File: src/rtl/hazard_scoreboard_unit.sv
// rtl/hazard_scoreboard_unit.sv - hazard detection, forwarding and MDU scoreboard for the 5-stage pipeline
module hazard_scoreboard_unit #(
  parameter int ADDR_W  = 5,
  parameter int MDU_LAT = 4,
  parameter int CNT_W   = $clog2(MDU_LAT + 1)
) (
  input  logic              clk_i,
  input  logic              rst_i,
  input  logic [ADDR_W-1:0] rs1_addr_D_i,
  input  logic [ADDR_W-1:0] rs2_addr_D_i,
  input  logic [ADDR_W-1:0] rs1_addr_E_i,
  input  logic [ADDR_W-1:0] rs2_addr_E_i,
  input  logic [ADDR_W-1:0] rd_addr_E_i,
  input  logic              rd_wr_E_i,
  input  logic              mdu_op_E_i,
  input  logic              kill_E_i,
  input  logic              rd_wr_M_i,
  input  logic [ADDR_W-1:0] rd_addr_M_i,
  input  logic              is_load_M_i,
  input  logic              rd_wr_W_i,
  input  logic [ADDR_W-1:0] rd_addr_W_i,
  output logic [1:0]        fwd_rs1_E_o,
  output logic [1:0]        fwd_rs2_E_o,
  output logic [1:0]        fwd_rs1_D_o,
  output logic [1:0]        fwd_rs2_D_o,
  output logic              stall_o,
  output logic              bubble_M_o,
  output logic              mdu_issue_o,
  output logic              mdu_wb_valid_o,
  output logic [ADDR_W-1:0] mdu_wb_rd_o,
  output logic [CNT_W-1:0]  mdu_inflight_o
);

  // Scoreboard: one slot per MDU pipeline stage; slot MDU_LAT-1 is the completing result.
  logic [MDU_LAT-1:0] sb_valid;
  logic [ADDR_W-1:0]  sb_rd [MDU_LAT];
  logic [CNT_W-1:0]   inflight_q;

  // Match against a live entry still ahead of the tail (result not yet available).
  function automatic logic pending(input logic [ADDR_W-1:0] r);
    logic hit;
    hit = 1'b0;
    for (int i = 0; i < MDU_LAT - 1; i++) begin
      if (sb_valid[i] && (sb_rd[i] != '0) && (sb_rd[i] == r)) hit = 1'b1;
    end
    return hit;
  endfunction

  // Match against the live tail entry, whose result is on the writeback bus this cycle.
  function automatic logic tail(input logic [ADDR_W-1:0] r);
    return sb_valid[MDU_LAT-1] && (sb_rd[MDU_LAT-1] != '0) && (sb_rd[MDU_LAT-1] == r);
  endfunction

  // E-stage operand select: MDU tail is youngest producer, then M (non-load), then W.
  function automatic logic [1:0] fwd_e(input logic [ADDR_W-1:0] s);
    if (s == '0)                                              return 2'b00;
    else if (tail(s))                                         return 2'b11;
    else if (rd_wr_M_i && !is_load_M_i && (rd_addr_M_i == s)) return 2'b10;
    else if (rd_wr_W_i && (rd_addr_W_i == s))                 return 2'b01;
    else                                                      return 2'b00;
  endfunction

  // D-stage operand select: MDU tail first, then W.
  function automatic logic [1:0] fwd_d(input logic [ADDR_W-1:0] s);
    if (s == '0)                              return 2'b00;
    else if (tail(s))                         return 2'b10;
    else if (rd_wr_W_i && (rd_addr_W_i == s)) return 2'b01;
    else                                      return 2'b00;
  endfunction

  logic ld_use, raw_mdu, waw_mdu, stall_int, issue_int;

  // Hazard detection; stall never depends on issue so no loop forms through the scoreboard.
  always_comb begin
    ld_use    = rd_wr_M_i && is_load_M_i && (rd_addr_M_i != '0) &&
                ((rd_addr_M_i == rs1_addr_E_i) || (rd_addr_M_i == rs2_addr_E_i));
    raw_mdu   = pending(rs1_addr_E_i) || pending(rs2_addr_E_i);
    waw_mdu   = rd_wr_E_i && (rd_addr_E_i != '0) && pending(rd_addr_E_i);
    stall_int = !kill_E_i && (ld_use || raw_mdu || waw_mdu);
    issue_int = mdu_op_E_i && rd_wr_E_i && !kill_E_i && !stall_int;
  end

  // Outputs held inactive while reset is asserted.
  always_comb begin
    fwd_rs1_E_o = 2'b00;
    fwd_rs2_E_o = 2'b00;
    fwd_rs1_D_o = 2'b00;
    fwd_rs2_D_o = 2'b00;
    stall_o     = 1'b0;
    mdu_issue_o = 1'b0;
    if (!rst_i) begin
      fwd_rs1_E_o = fwd_e(rs1_addr_E_i);
      fwd_rs2_E_o = fwd_e(rs2_addr_E_i);
      fwd_rs1_D_o = fwd_d(rs1_addr_D_i);
      fwd_rs2_D_o = fwd_d(rs2_addr_D_i);
      stall_o     = stall_int;
      mdu_issue_o = issue_int;
    end
    bubble_M_o = stall_o;
  end

  // Scoreboard shift runs every cycle, independent of stall, since the MDU pipeline never freezes.
  always_ff @(posedge clk_i or posedge rst_i) begin
    if (rst_i) begin
      sb_valid <= '0;
      for (int i = 0; i < MDU_LAT; i++) sb_rd[i] <= '0;
    end else begin
      sb_valid <= {sb_valid[MDU_LAT-2:0], issue_int};
      sb_rd[0] <= rd_addr_E_i;
      for (int i = 1; i < MDU_LAT; i++) sb_rd[i] <= sb_rd[i-1];
    end
  end

  // In-flight count tracks popcount of valid bits: +1 on issue, -1 on tail drain.
  always_ff @(posedge clk_i or posedge rst_i) begin
    if (rst_i) begin
      inflight_q <= '0;
    end else begin
      case ({issue_int, sb_valid[MDU_LAT-1]})
        2'b10:   inflight_q <= inflight_q + CNT_W'(1);
        2'b01:   inflight_q <= inflight_q - CNT_W'(1);
        default: inflight_q <= inflight_q;
      endcase
    end
  end

  assign mdu_wb_valid_o = sb_valid[MDU_LAT-1];
  assign mdu_wb_rd_o    = sb_rd[MDU_LAT-1];
  assign mdu_inflight_o = inflight_q;

endmodule

File: config.mk
export PLATFORM = asap7
export DESIGN_NAME = hazard_scoreboard_unit
export DESIGN_NICKNAME = d
export VERILOG_FILES = /design/src/rtl/hazard_scoreboard_unit.sv
export SDC_FILE = /design/constraint.sdc
export NUM_CORES = 1
export LEC_CHECK = 0
export ABC_AREA = 0
export BUFFER_PORTS_ARGS = -buffer_cell BUFx2_ASAP7_75t_R
export CAP_MARGIN = 20
export CORE_UTILIZATION = 53
export CORNER = BC
export CTS_CLUSTER_SIZE = 25
export DETAILED_ROUTE_END_ITERATION = 10
export GPL_ROUTABILITY_DRIVEN = 0
export PLACE_DENSITY = 0.85
export SLEW_MARGIN = 20
export SYNTH_ARGS = -nofsm -noshare
export SYNTH_HDL_FRONTEND = slang
export SYNTH_SLANG_ARGS = --single-unit
File: constraint.sdc
# times in ps, capacitances in fF
create_clock -name clk_i -period 310 [get_ports clk_i]
set_input_delay 15.5 -clock clk_i [delete_from_list [all_inputs] [get_ports clk_i]]
set_output_delay 15.5 -clock clk_i [all_outputs]
set_load 0.5 [all_outputs]
==> run summary, run 1 <==
status: finished clean
P_int: 0.247 mW
# port buffers: 62
Worst-Skew Late Latency: 40 ps
Critical Path Fanout Max: 5
synth warn: 1
HP Class: primary input to register
CP max-delay cell: DFFASRHQNx1
grt total ovfl: 0
final setup skew: 4.92 ps
setup TNS: 0 ps
Max Root-Sink Buffers: 2
sequential share of power: 0.372
Initial Util: 0.553
CP Cell Sequence: AND5x1 > NOR2x1 > OA21x2 > OR4x1 > OR3x2 > INVx4 > AND2x4 > BUFx2
slowest cell delay on critical path: 60 ps
Critical Path RT: 295 ps
htree depth: 1
max-slew violations: 0
top_reg_cell synth: DFFASRHQNx1
DP HPWL: 639 um
crit path launch type: register
fmax: 3530 MHz
Worst VDD drop: 2390 uV
Clock Sinks: 27
switch share: 0.354
most common cell in the synthesized netlist: XOR2x2
area delta synth->final: 16.6%
Pwr per Cell Area: 8260 nW/um2
Final Hold Vio Count: 0
Final Non-Filler Cells: 424
nets@finish: 406
Leak: 29.2 nW
FF/Latch Area: 10.2 um2
Slew @ Worst Pin: 92.9 ps
cell taking the most area after synthesis: DFFASRHQNx1
Synth Register Bits: 27
Mean Syn Cell Area: 0.142 um2
Hold Crit Depth: 3
leading cell types by count after synthesis: XOR2x2 (50), INVx1 (36), XNOR2x2 (34), DFFASRHQNx1 (27), BUFx2 (12)
WS Path Type: register to output port
CTS tree: done
Simple-Gate Fraction of Synth Area: 0.173
DR DRC count: 0
postcts setup bufs: 0
Final Cycle Share: 0.913
worst hold path endpoint: sb_rd[17]$_DFF_PP0_
main combinational cell family by area after synthesis: XOR/XNOR gates
drt via density: 6.64
total number of vias: 2814
standard-cell rows: 31
core area: 71.9 um2
Total GRT Usage: 0.0883
post-synthesis cell area: 39.7 um2
Tmin final: 283 ps
hold_sp: rd_addr_E_i[2]
Reg2Reg Depth: 7
area of the multi-input gates: 25.7 um2
Seq/Total Area, Yosys: 0.258
post-synthesis adder-cell area fraction: 0
largest net degree at the start of global routing: 19
Synth async-reset ratio: 1.00
Compound-Gate Fraction of Synth Area: 0.0863
num ports: 63
Cells after Synth: 280
Clk pin slew, worst setup/hold paths: 38 ps
Logic pwr share: 0.476
DP Cell Count: 409
ant diodes: 0
Avg WL per Cell: 1.88 um
Die Ht: 10.7 um
Hold Slack: 3.25 ps
die width: 10.7 um
Clock power frac: 0.152
clock root buffer: BUFx2
CTS Buf Count: 3
crit path DAT: 267 ps
FF-to-FF Start: sb_rd[14]$_DFF_PP0_
Yosys cell types: 32
vias in the first global route: 2728
max cap viols: 0
DRT Pass-1 Iters: 2
Worst setup EP type: output port
Yosys top cell area share: 0.258
setup violators final: 0
reg2reg setup slack: 79 ps
FILL cells: 381
share of layout cells above drive strength 1: 0.494
die area: 114 um2
global-route wire length before repair: 1300 um
switching power: 0.135 mW
FF-to-FF End: mdu_inflight_o[0]$_DFFE_PP0P_
Routed Antenna Nets: 0
drt total wl: 797 um
First DRT Iteration DRCs: 76
Slew Limit Headroom: 0.710
RSZ-0062 raised after global routing: false
xor and xnor area share after synthesis: 0.388
main area contributors after synthesis: DFFASRHQNx1 (26%), XOR2x2 (20%), XNOR2x2 (14%)
==> logic make-up (layout without fill, tap and decap cells) <==
kind of cell / after synthesis / in the layout
other: 1 / 27
and+or+nand+nor: 68 / 68
DFF: 27 / 27
xor gates and xnor gates: 95 / 95
buffers and inverters: 59 / 115
AOI/OAI and AO/OA: 30 / 30
==> placed cells by master, fill, tap and decap left out, drive strengths merged, types with 5 or more instances in the layout <==
master / n
XNOR2: 45
INV: 38
TIEHI: 27
AND3: 9
OR5: 5
AND4: 11
OR3: 10
AND5: 11
NOR2: 6
BUF: 77
OA21: 10
XOR2: 50
DFFASRHQN: 27
AO21: 8
OR4: 11
==> flip-flops by register name (all words and copies together) (netlist names) <==
signal	flops
sb_rd	15
sb_valid	4
mdu_wb_rd_o	5
mdu_inflight_o	3
==> cell type report <==
class,instances,area share
well taps,62,0.0390
multi-input cells,193,0.555
clock buffers,3,0.00472
flip-flops and latches,27,0.221
repair buffers,74,0.117
tie cells,27,0.0255
inverters,37,0.0359
clock inverters,1,0.00189
==> through the flow <==
stage,total power [mW],setup slack (ps),util,area [um2]
after floorplan,0.288,94.8,-,40.9
after global placement,0.322,78.7,0.629,45.2
after detailed placement,0.324,76.2,0.629,45.2
after CTS,0.382,27.9,0.644,46.3
after global routing,0.395,19.3,0.644,46.3
final,0.382,27.0,0.644,46.3
==> critical path, delay by kind of cell, from the launching register on <==
family / cells / cell delay [ps]
flops: 1 / 60
compound gates: 1 / 17
buf+inv: 2 / 20
simple gates: 5 / 130
==> power groups by stage <==
stage	Sequential, mW	Combinational (mW)	Clock, mW
floorplan	0.139	0.149	0
global placement	0.145	0.177	0
detailed placement	0.145	0.179	0
CTS	0.142	0.182	0.0581
global route	0.144	0.189	0.0618
finish	0.142	0.182	0.0583
==> worst max path at each step <==
stage / slack (ps) / from / end
floorplan: 95 / sb_rd[12]$_DFF_PP0_ / mdu_inflight_o[0]$_DFFE_PP0P_
detailed placement: 76 / sb_rd[14]$_DFF_PP0_ / mdu_issue_o
global placement: 79 / sb_rd[10]$_DFF_PP0_ / mdu_issue_o
global route: 19 / sb_rd[13]$_DFF_PP0_ / mdu_issue_o
CTS: 28 / sb_rd[14]$_DFF_PP0_ / mdu_issue_o
finish: 27 / sb_rd[14]$_DFF_PP0_ / mdu_issue_o
==> per-layer routing <==
layer / vias to the layer above / GRT usage / wire (um)
M7: - / 0 / 0
M6: 0 / 0 / 0
M5: 0 / 0.0225 / 32
M4: 36 / 0.0206 / 86
M3: 193 / 0.185 / 396
M2: 1538 / 0.200 / 282
M1: 1047 / - / -
==> what timing repair did <==
item | 4_1_cts | 5_1_grt
hold endpoints to repair | 16 | 0
resized for setup | 0 | 0
hold buffers | 11 | 0
Power figures use the tool's default switching activity.
==> run 2, diff against run 1 <==
- CORE_ASPECT_RATIO: not set -> 1.4
==> run summary, run 2 (synthesized netlist as in run 1, its figures left out) <==
commonest cells after routing, fill and taps aside: BUFx2 (77), XOR2x2 (50), INVx1 (36) (was BUFx2 (76), XOR2x2 (50), INVx1 (36))
Pwr per Cell Area: 8140 nW/um2 (was 8260 nW/um2)
DRT Pass-1 Iters: 4 (was 2)
htree depth: 1 (unchanged)
CP max-delay cell: DFFASRHQNx1 (unchanged)
die area: 114 um2 (about the same)
WS Path Type: register to output port (unchanged)
Final Hold Vio Count: 0 (unchanged)
area delta synth->final: 17.4% (was 16.6%)
DP Cell Count: 421 (was 409)
slowest cell delay on critical path: 58 ps (was 60 ps)
HP Class: primary input to register (unchanged)
Final Cycle Share: 0.908 (was 0.913)
First DRT Iteration DRCs: 38 (was 76)
reg2reg setup slack: 80 ps (was 79 ps)
Max Root-Sink Buffers: 2 (unchanged)
crit path launch type: register (unchanged)
max cap viols: 0 (unchanged)
Worst setup EP type: output port (unchanged)
Worst VDD drop: 2090 uV (was 2390 uV)
Buf/Inv on CP: 2 (unchanged)
global-route wire length before repair: 1320 um (was 1300 um)
max-slew violations: 0 (unchanged)
final setup skew: 3.92 ps (was 4.92 ps)
CTS Buf Count: 3 (unchanged)
Critical Path Fanout Max: 5 (unchanged)
standard-cell rows: 37 (was 31)
largest net degree at the start of global routing: 21 (was 19)
Clock Sinks: 27 (unchanged)
grt total ovfl: 0 (unchanged)
Clk pin slew, worst setup/hold paths: 32 ps (was 38 ps)
Total GRT Usage: 0.0909 (was 0.0883)
CP delay by family, top: simple AND/OR/NAND/NOR gates (unchanged)
drt total wl: 828 um (was 797 um)
core area: 72.8 um2 (was 71.9 um2)
CTS tree: done (unchanged)
most common cell after layout, fill and taps aside: BUFx2 (unchanged)
FF-to-FF Start: sb_rd[11]$_DFF_PP0_ (was sb_rd[14]$_DFF_PP0_)
Routed Antenna Nets: 0 (unchanged)
largest reg by FF count: sb_rd (unchanged)
Die Ht: 12.2 um (was 10.7 um)
Slew @ Worst Pin: 83.0 ps (was 92.9 ps)
die width: 9.32 um (was 10.7 um)
setup violators final: 0 (unchanged)
clock root buffer: BUFx2 (unchanged)
drt via density: 6.36 (was 6.64)
CP Cell Sequence: AND5x1 > NOR2x1 > OA21x2 > OR4x1 > OR3x2 > INVx4 > AND2x4 > BUFx2 (unchanged)
post-cts gate resize count: 0 (unchanged)
vias in the first global route: 2800 (was 2728)
Initial Util: 0.545 (was 0.553)
ant diodes: 0 (unchanged)
CP Depth: 8 (unchanged)
Worst-Skew Late Latency: 38 ps (was 40 ps)
CP endpoint: mdu_issue_o (unchanged)
fmax: 3550 MHz (was 3530 MHz)
Final Core Density: 0.640 (was 0.644)
FF-to-FF End: mdu_inflight_o[0]$_DFFE_PP0P_ (unchanged)
status: finished clean (unchanged)
DP HPWL: 691 um (was 639 um)
nets@finish: 406 (unchanged)
Final Non-Filler Cells: 436 (was 424)
Critical Path RT: 295 ps (about the same)
num ports: 63 (unchanged)
Reg2Reg Depth: 7 (unchanged)
crit path DAT: 266 ps (was 267 ps)
Largest register FFs: 15 (unchanged)
setup TNS: 0 ps (unchanged)
RSZ-0062 raised after global routing: false (unchanged)
Tmin final: 281 ps (was 283 ps)
DR DRC count: 0 (unchanged)
Avg WL per Cell: 1.90 um (was 1.88 um)
Slew Limit Headroom: 0.741 (was 0.710)
Leak: 29.1 nW (was 29.2 nW)
total number of vias: 2774 (was 2814)
Critical Path Start: sb_rd[12]$_DFF_PP0_ (was sb_rd[14]$_DFF_PP0_)
# port buffers: 62 (unchanged)
share of layout cells above drive strength 1: 0.494 (unchanged)
## run 2: area by class of cell
cell class	instances	area, um2
clock buffer	4	0.292
fill	384	26.2
inverter	37	1.66
multi-input combinational	193	25.7
tap	74	2.16
tie	27	1.18
sequential	27	10.2
timing repair buffer	74	5.41
## run 2: layer usage
layer / global-route usage / vias up / wire length [um]
M7: 0 / - / 0
M2: 0.166 / 1489 / 233
M3: 0.220 / 193 / 478
M6: 0 / 0 / 0
M5: 0.0372 / 0 / 41
M1: - / 1050 / -
M4: 0.0133 / 42 / 75
## run 2: worst min-delay path by stage
| stage | start | to | slack, ps | cells past startpoint |
|---|---|---|---|---|
| final | rd_addr_E_i[3] | sb_rd[18]$_DFF_PP0_ | 6 | 3 |
| after global routing | rd_addr_E_i[3] | sb_rd[18]$_DFF_PP0_ | 3 | 3 |
| after CTS | rd_addr_E_i[2] | sb_rd[17]$_DFF_PP0_ | 5 | 3 |
| after detailed placement | rd_addr_E_i[2] | sb_rd[17]$_DFF_PP0_ | 24 | 1 |
| after global placement | rd_addr_E_i[1] | sb_rd[16]$_DFF_PP0_ | 24 | 1 |
| after floorplan | rd_addr_E_i[0] | sb_rd[15]$_DFF_PP0_ | 6 | 0 |
## run 2: timing repair
item | 4_1_cts | 5_1_grt
hold buffers | 11 | 0
setup buffers | 0 | 0
hold endpoints to repair | 12 | 0
endpoints found under the setup margin | 0 | 0
## run 2: power by group
part	leakage, nW	total (mW)	internal [mW]	switching, mW
sequential	3.15	0.142	0.119	0.0231
combinational	25.8	0.183	0.112	0.0703
clock	0.174	0.0550	0.0174	0.0376
## run 2: tightest hold or removal path: cells and delay by family
kind	cells	cell delay, ps
buffers and inverters	3	44
## run 2: metrics by stage
| stage | power, mW | setup slack [ps] | hold slack (ps) | cell area (um2) |
|---|---|---|---|---|
| after floorplan | 0.288 | 94.8 | 5.53 | 40.9 |
| after global placement | 0.322 | 77.7 | 23.5 | 45.5 |
| after detailed placement | 0.325 | 75.4 | 23.6 | 45.5 |
| after CTS | 0.381 | 28.8 | 4.84 | 46.6 |
| after global routing | 0.394 | 19.5 | 2.83 | 46.6 |
| final | 0.380 | 28.5 | 6.05 | 46.6 |
==> run 3, diff against run 2 <==
- RECOVER_POWER: not set -> 100
==> run summary, run 3 (synthesized netlist as in run 1, its figures left out) <==
Worst-Skew Late Latency: 38 ps (about the same)
max cap viols: 0 (unchanged)
status: finished clean (unchanged)
total number of vias: 2771 (was 2774)
clock root buffer: BUFx2 (unchanged)
drt total wl: 827 um (was 828 um)
setup violators final: 0 (unchanged)
grt total ovfl: 0 (unchanged)
reg2reg setup slack: 79 ps (was 80 ps)
ant diodes: 0 (unchanged)
die area: 114 um2 (unchanged)
First DRT Iteration DRCs: 38 (unchanged)
WS Path Type: register to output port (unchanged)
FF-to-FF Start: sb_rd[11]$_DFF_PP0_ (unchanged)
Clock Sinks: 27 (unchanged)
HP Class: primary input to asynchronous set/reset pin (was primary input to register)
Slew Limit Headroom: 0.756 (was 0.741)
crit path DAT: 268 ps (was 266 ps)
Worst VDD drop: 2090 uV (about the same)
RSZ-0062 raised after global routing: false (unchanged)
Tmin final: 284 ps (was 281 ps)
largest net degree at the start of global routing: 21 (unchanged)
Avg WL per Cell: 1.90 um (about the same)
nets@finish: 406 (unchanged)
CTS Buf Count: 3 (unchanged)
# port buffers: 62 (unchanged)
commonest cells after routing, fill and taps aside: BUFx2 (78), XOR2x2 (50), INVx1 (36) (was BUFx2 (77), XOR2x2 (50), INVx1 (36))
setup TNS: 0 ps (unchanged)
core area: 72.8 um2 (unchanged)
area delta synth->final: 17.2% (was 17.4%)
Final Cycle Share: 0.915 (was 0.908)
Pwr Total: 0.379 mW (was 0.380 mW)
global-route wire length before repair: 1320 um (unchanged)
CTS tree: done (unchanged)
Pwr per Cell Area: 8150 nW/um2 (was 8140 nW/um2)
Reg2Reg Depth: 7 (unchanged)
Routed Antenna Nets: 0 (unchanged)
Die Ht: 12.2 um (unchanged)
Leak: 29.0 nW (was 29.1 nW)
DRT Pass-1 Iters: 4 (unchanged)
Critical Path RT: 295 ps (about the same)
htree depth: 1 (unchanged)
Initial Util: 0.545 (unchanged)
die width: 9.32 um (unchanged)
postcts setup bufs: 0 (unchanged)
crit path launch type: register (unchanged)
Slew @ Worst Pin: 78.2 ps (was 83.0 ps)
fmax: 3530 MHz (was 3550 MHz)
FF-to-FF End: mdu_inflight_o[0]$_DFFE_PP0P_ (unchanged)
Clk pin slew, worst setup/hold paths: 32 ps (about the same)
Worst setup EP type: output port (unchanged)
max-slew violations: 0 (unchanged)
Total GRT Usage: 0.0909 (unchanged)
DP HPWL: 691 um (unchanged)
drt via density: 6.36 (about the same)
most common cell after layout, fill and taps aside: BUFx2 (unchanged)
Max Root-Sink Buffers: 2 (unchanged)
largest reg by FF count: sb_rd (unchanged)
vias in the first global route: 2800 (unchanged)
num ports: 63 (unchanged)
standard-cell rows: 37 (unchanged)
hold-fix buffer count after cts: 11 (unchanged)
Hold Slack: 5.33 ps (was 6.05 ps)
Final Hold Vio Count: 0 (unchanged)
share of layout cells above drive strength 1: 0.492 (was 0.494)
post-cts gate resize count: 0 (unchanged)
Largest register FFs: 15 (unchanged)
DR DRC count: 0 (unchanged)
Critical Path Fanout Max: 5 (unchanged)
final setup skew: 3.93 ps (was 3.92 ps)
-- run 3: metal layers --
metal	GRT usage	share of wire	vias up	wire [um]
M6	0	0	0	0
M5	0.0372	0.050	0	41
M4	0.0133	0.089	42	74
M7	0	0	-	0
M2	0.166	0.28	1489	233
M1	-	-	1050	-
M3	0.220	0.58	190	477
-- run 3: worst max-delay path by stage --
| stage | start | endpoint | slack [ps] |
|---|---|---|---|
| 2_1_floorplan | sb_rd[12]$_DFF_PP0_ | mdu_inflight_o[0]$_DFFE_PP0P_ | 95 |
| 3_3_place_gp | sb_rd[10]$_DFF_PP0_ | mdu_issue_o | 78 |
| 3_5_place_dp | sb_rd[11]$_DFF_PP0_ | mdu_issue_o | 75 |
| 4_1_cts | sb_rd[16]$_DFF_PP0_ | mdu_issue_o | 29 |
| 5_1_grt | sb_rd[16]$_DFF_PP0_ | mdu_issue_o | 17 |
| 6_report | sb_rd[12]$_DFF_PP0_ | mdu_issue_o | 26 |
-- run 3: area by class of cell --
type	instances	area, um2
Inverter	37	1.66
Multi-Input combinational cell	193	25.6
Timing Repair Buffer	74	5.39
Fill cell	387	26.3
Tap cell	74	2.16
Clock buffer	4	0.292
Tie cell	27	1.18
Sequential cell	27	10.2
-- run 3: stage by stage --
step / area [um2] / setup slack, ps / util / std cells
floorplan: 40.9 / 94.8 / - / 306
global placement: 45.5 / 77.7 / 0.625 / 421
detailed placement: 45.5 / 75.4 / 0.625 / 421
CTS: 46.6 / 28.8 / 0.640 / 436
global route: 46.6 / 17.3 / 0.639 / 436
finish: 46.6 / 26.5 / 0.639 / 436
-- run 3: report_power, final --
part | total [mW] | switching (mW) | leakage, nW | internal [mW]
Clock | 0.0550 | 0.0376 | 0.174 | 0.0174
Combinational | 0.182 | 0.0702 | 25.7 | 0.112
Sequential | 0.142 | 0.0231 | 3.15 | 0.119
Total | 0.379 | 0.131 | 29.0 | 0.248
-- run 3: worst max-delay path, cell delays in order, from the launching register on --
cell and delay [ps]:
DFFASRHQNx1 58, AND5x1 34, NOR2x1 16, OA21x2 17, OR4x1 34, OR3x1 32, INVx4 9, AND2x2 15
BUFx2 12
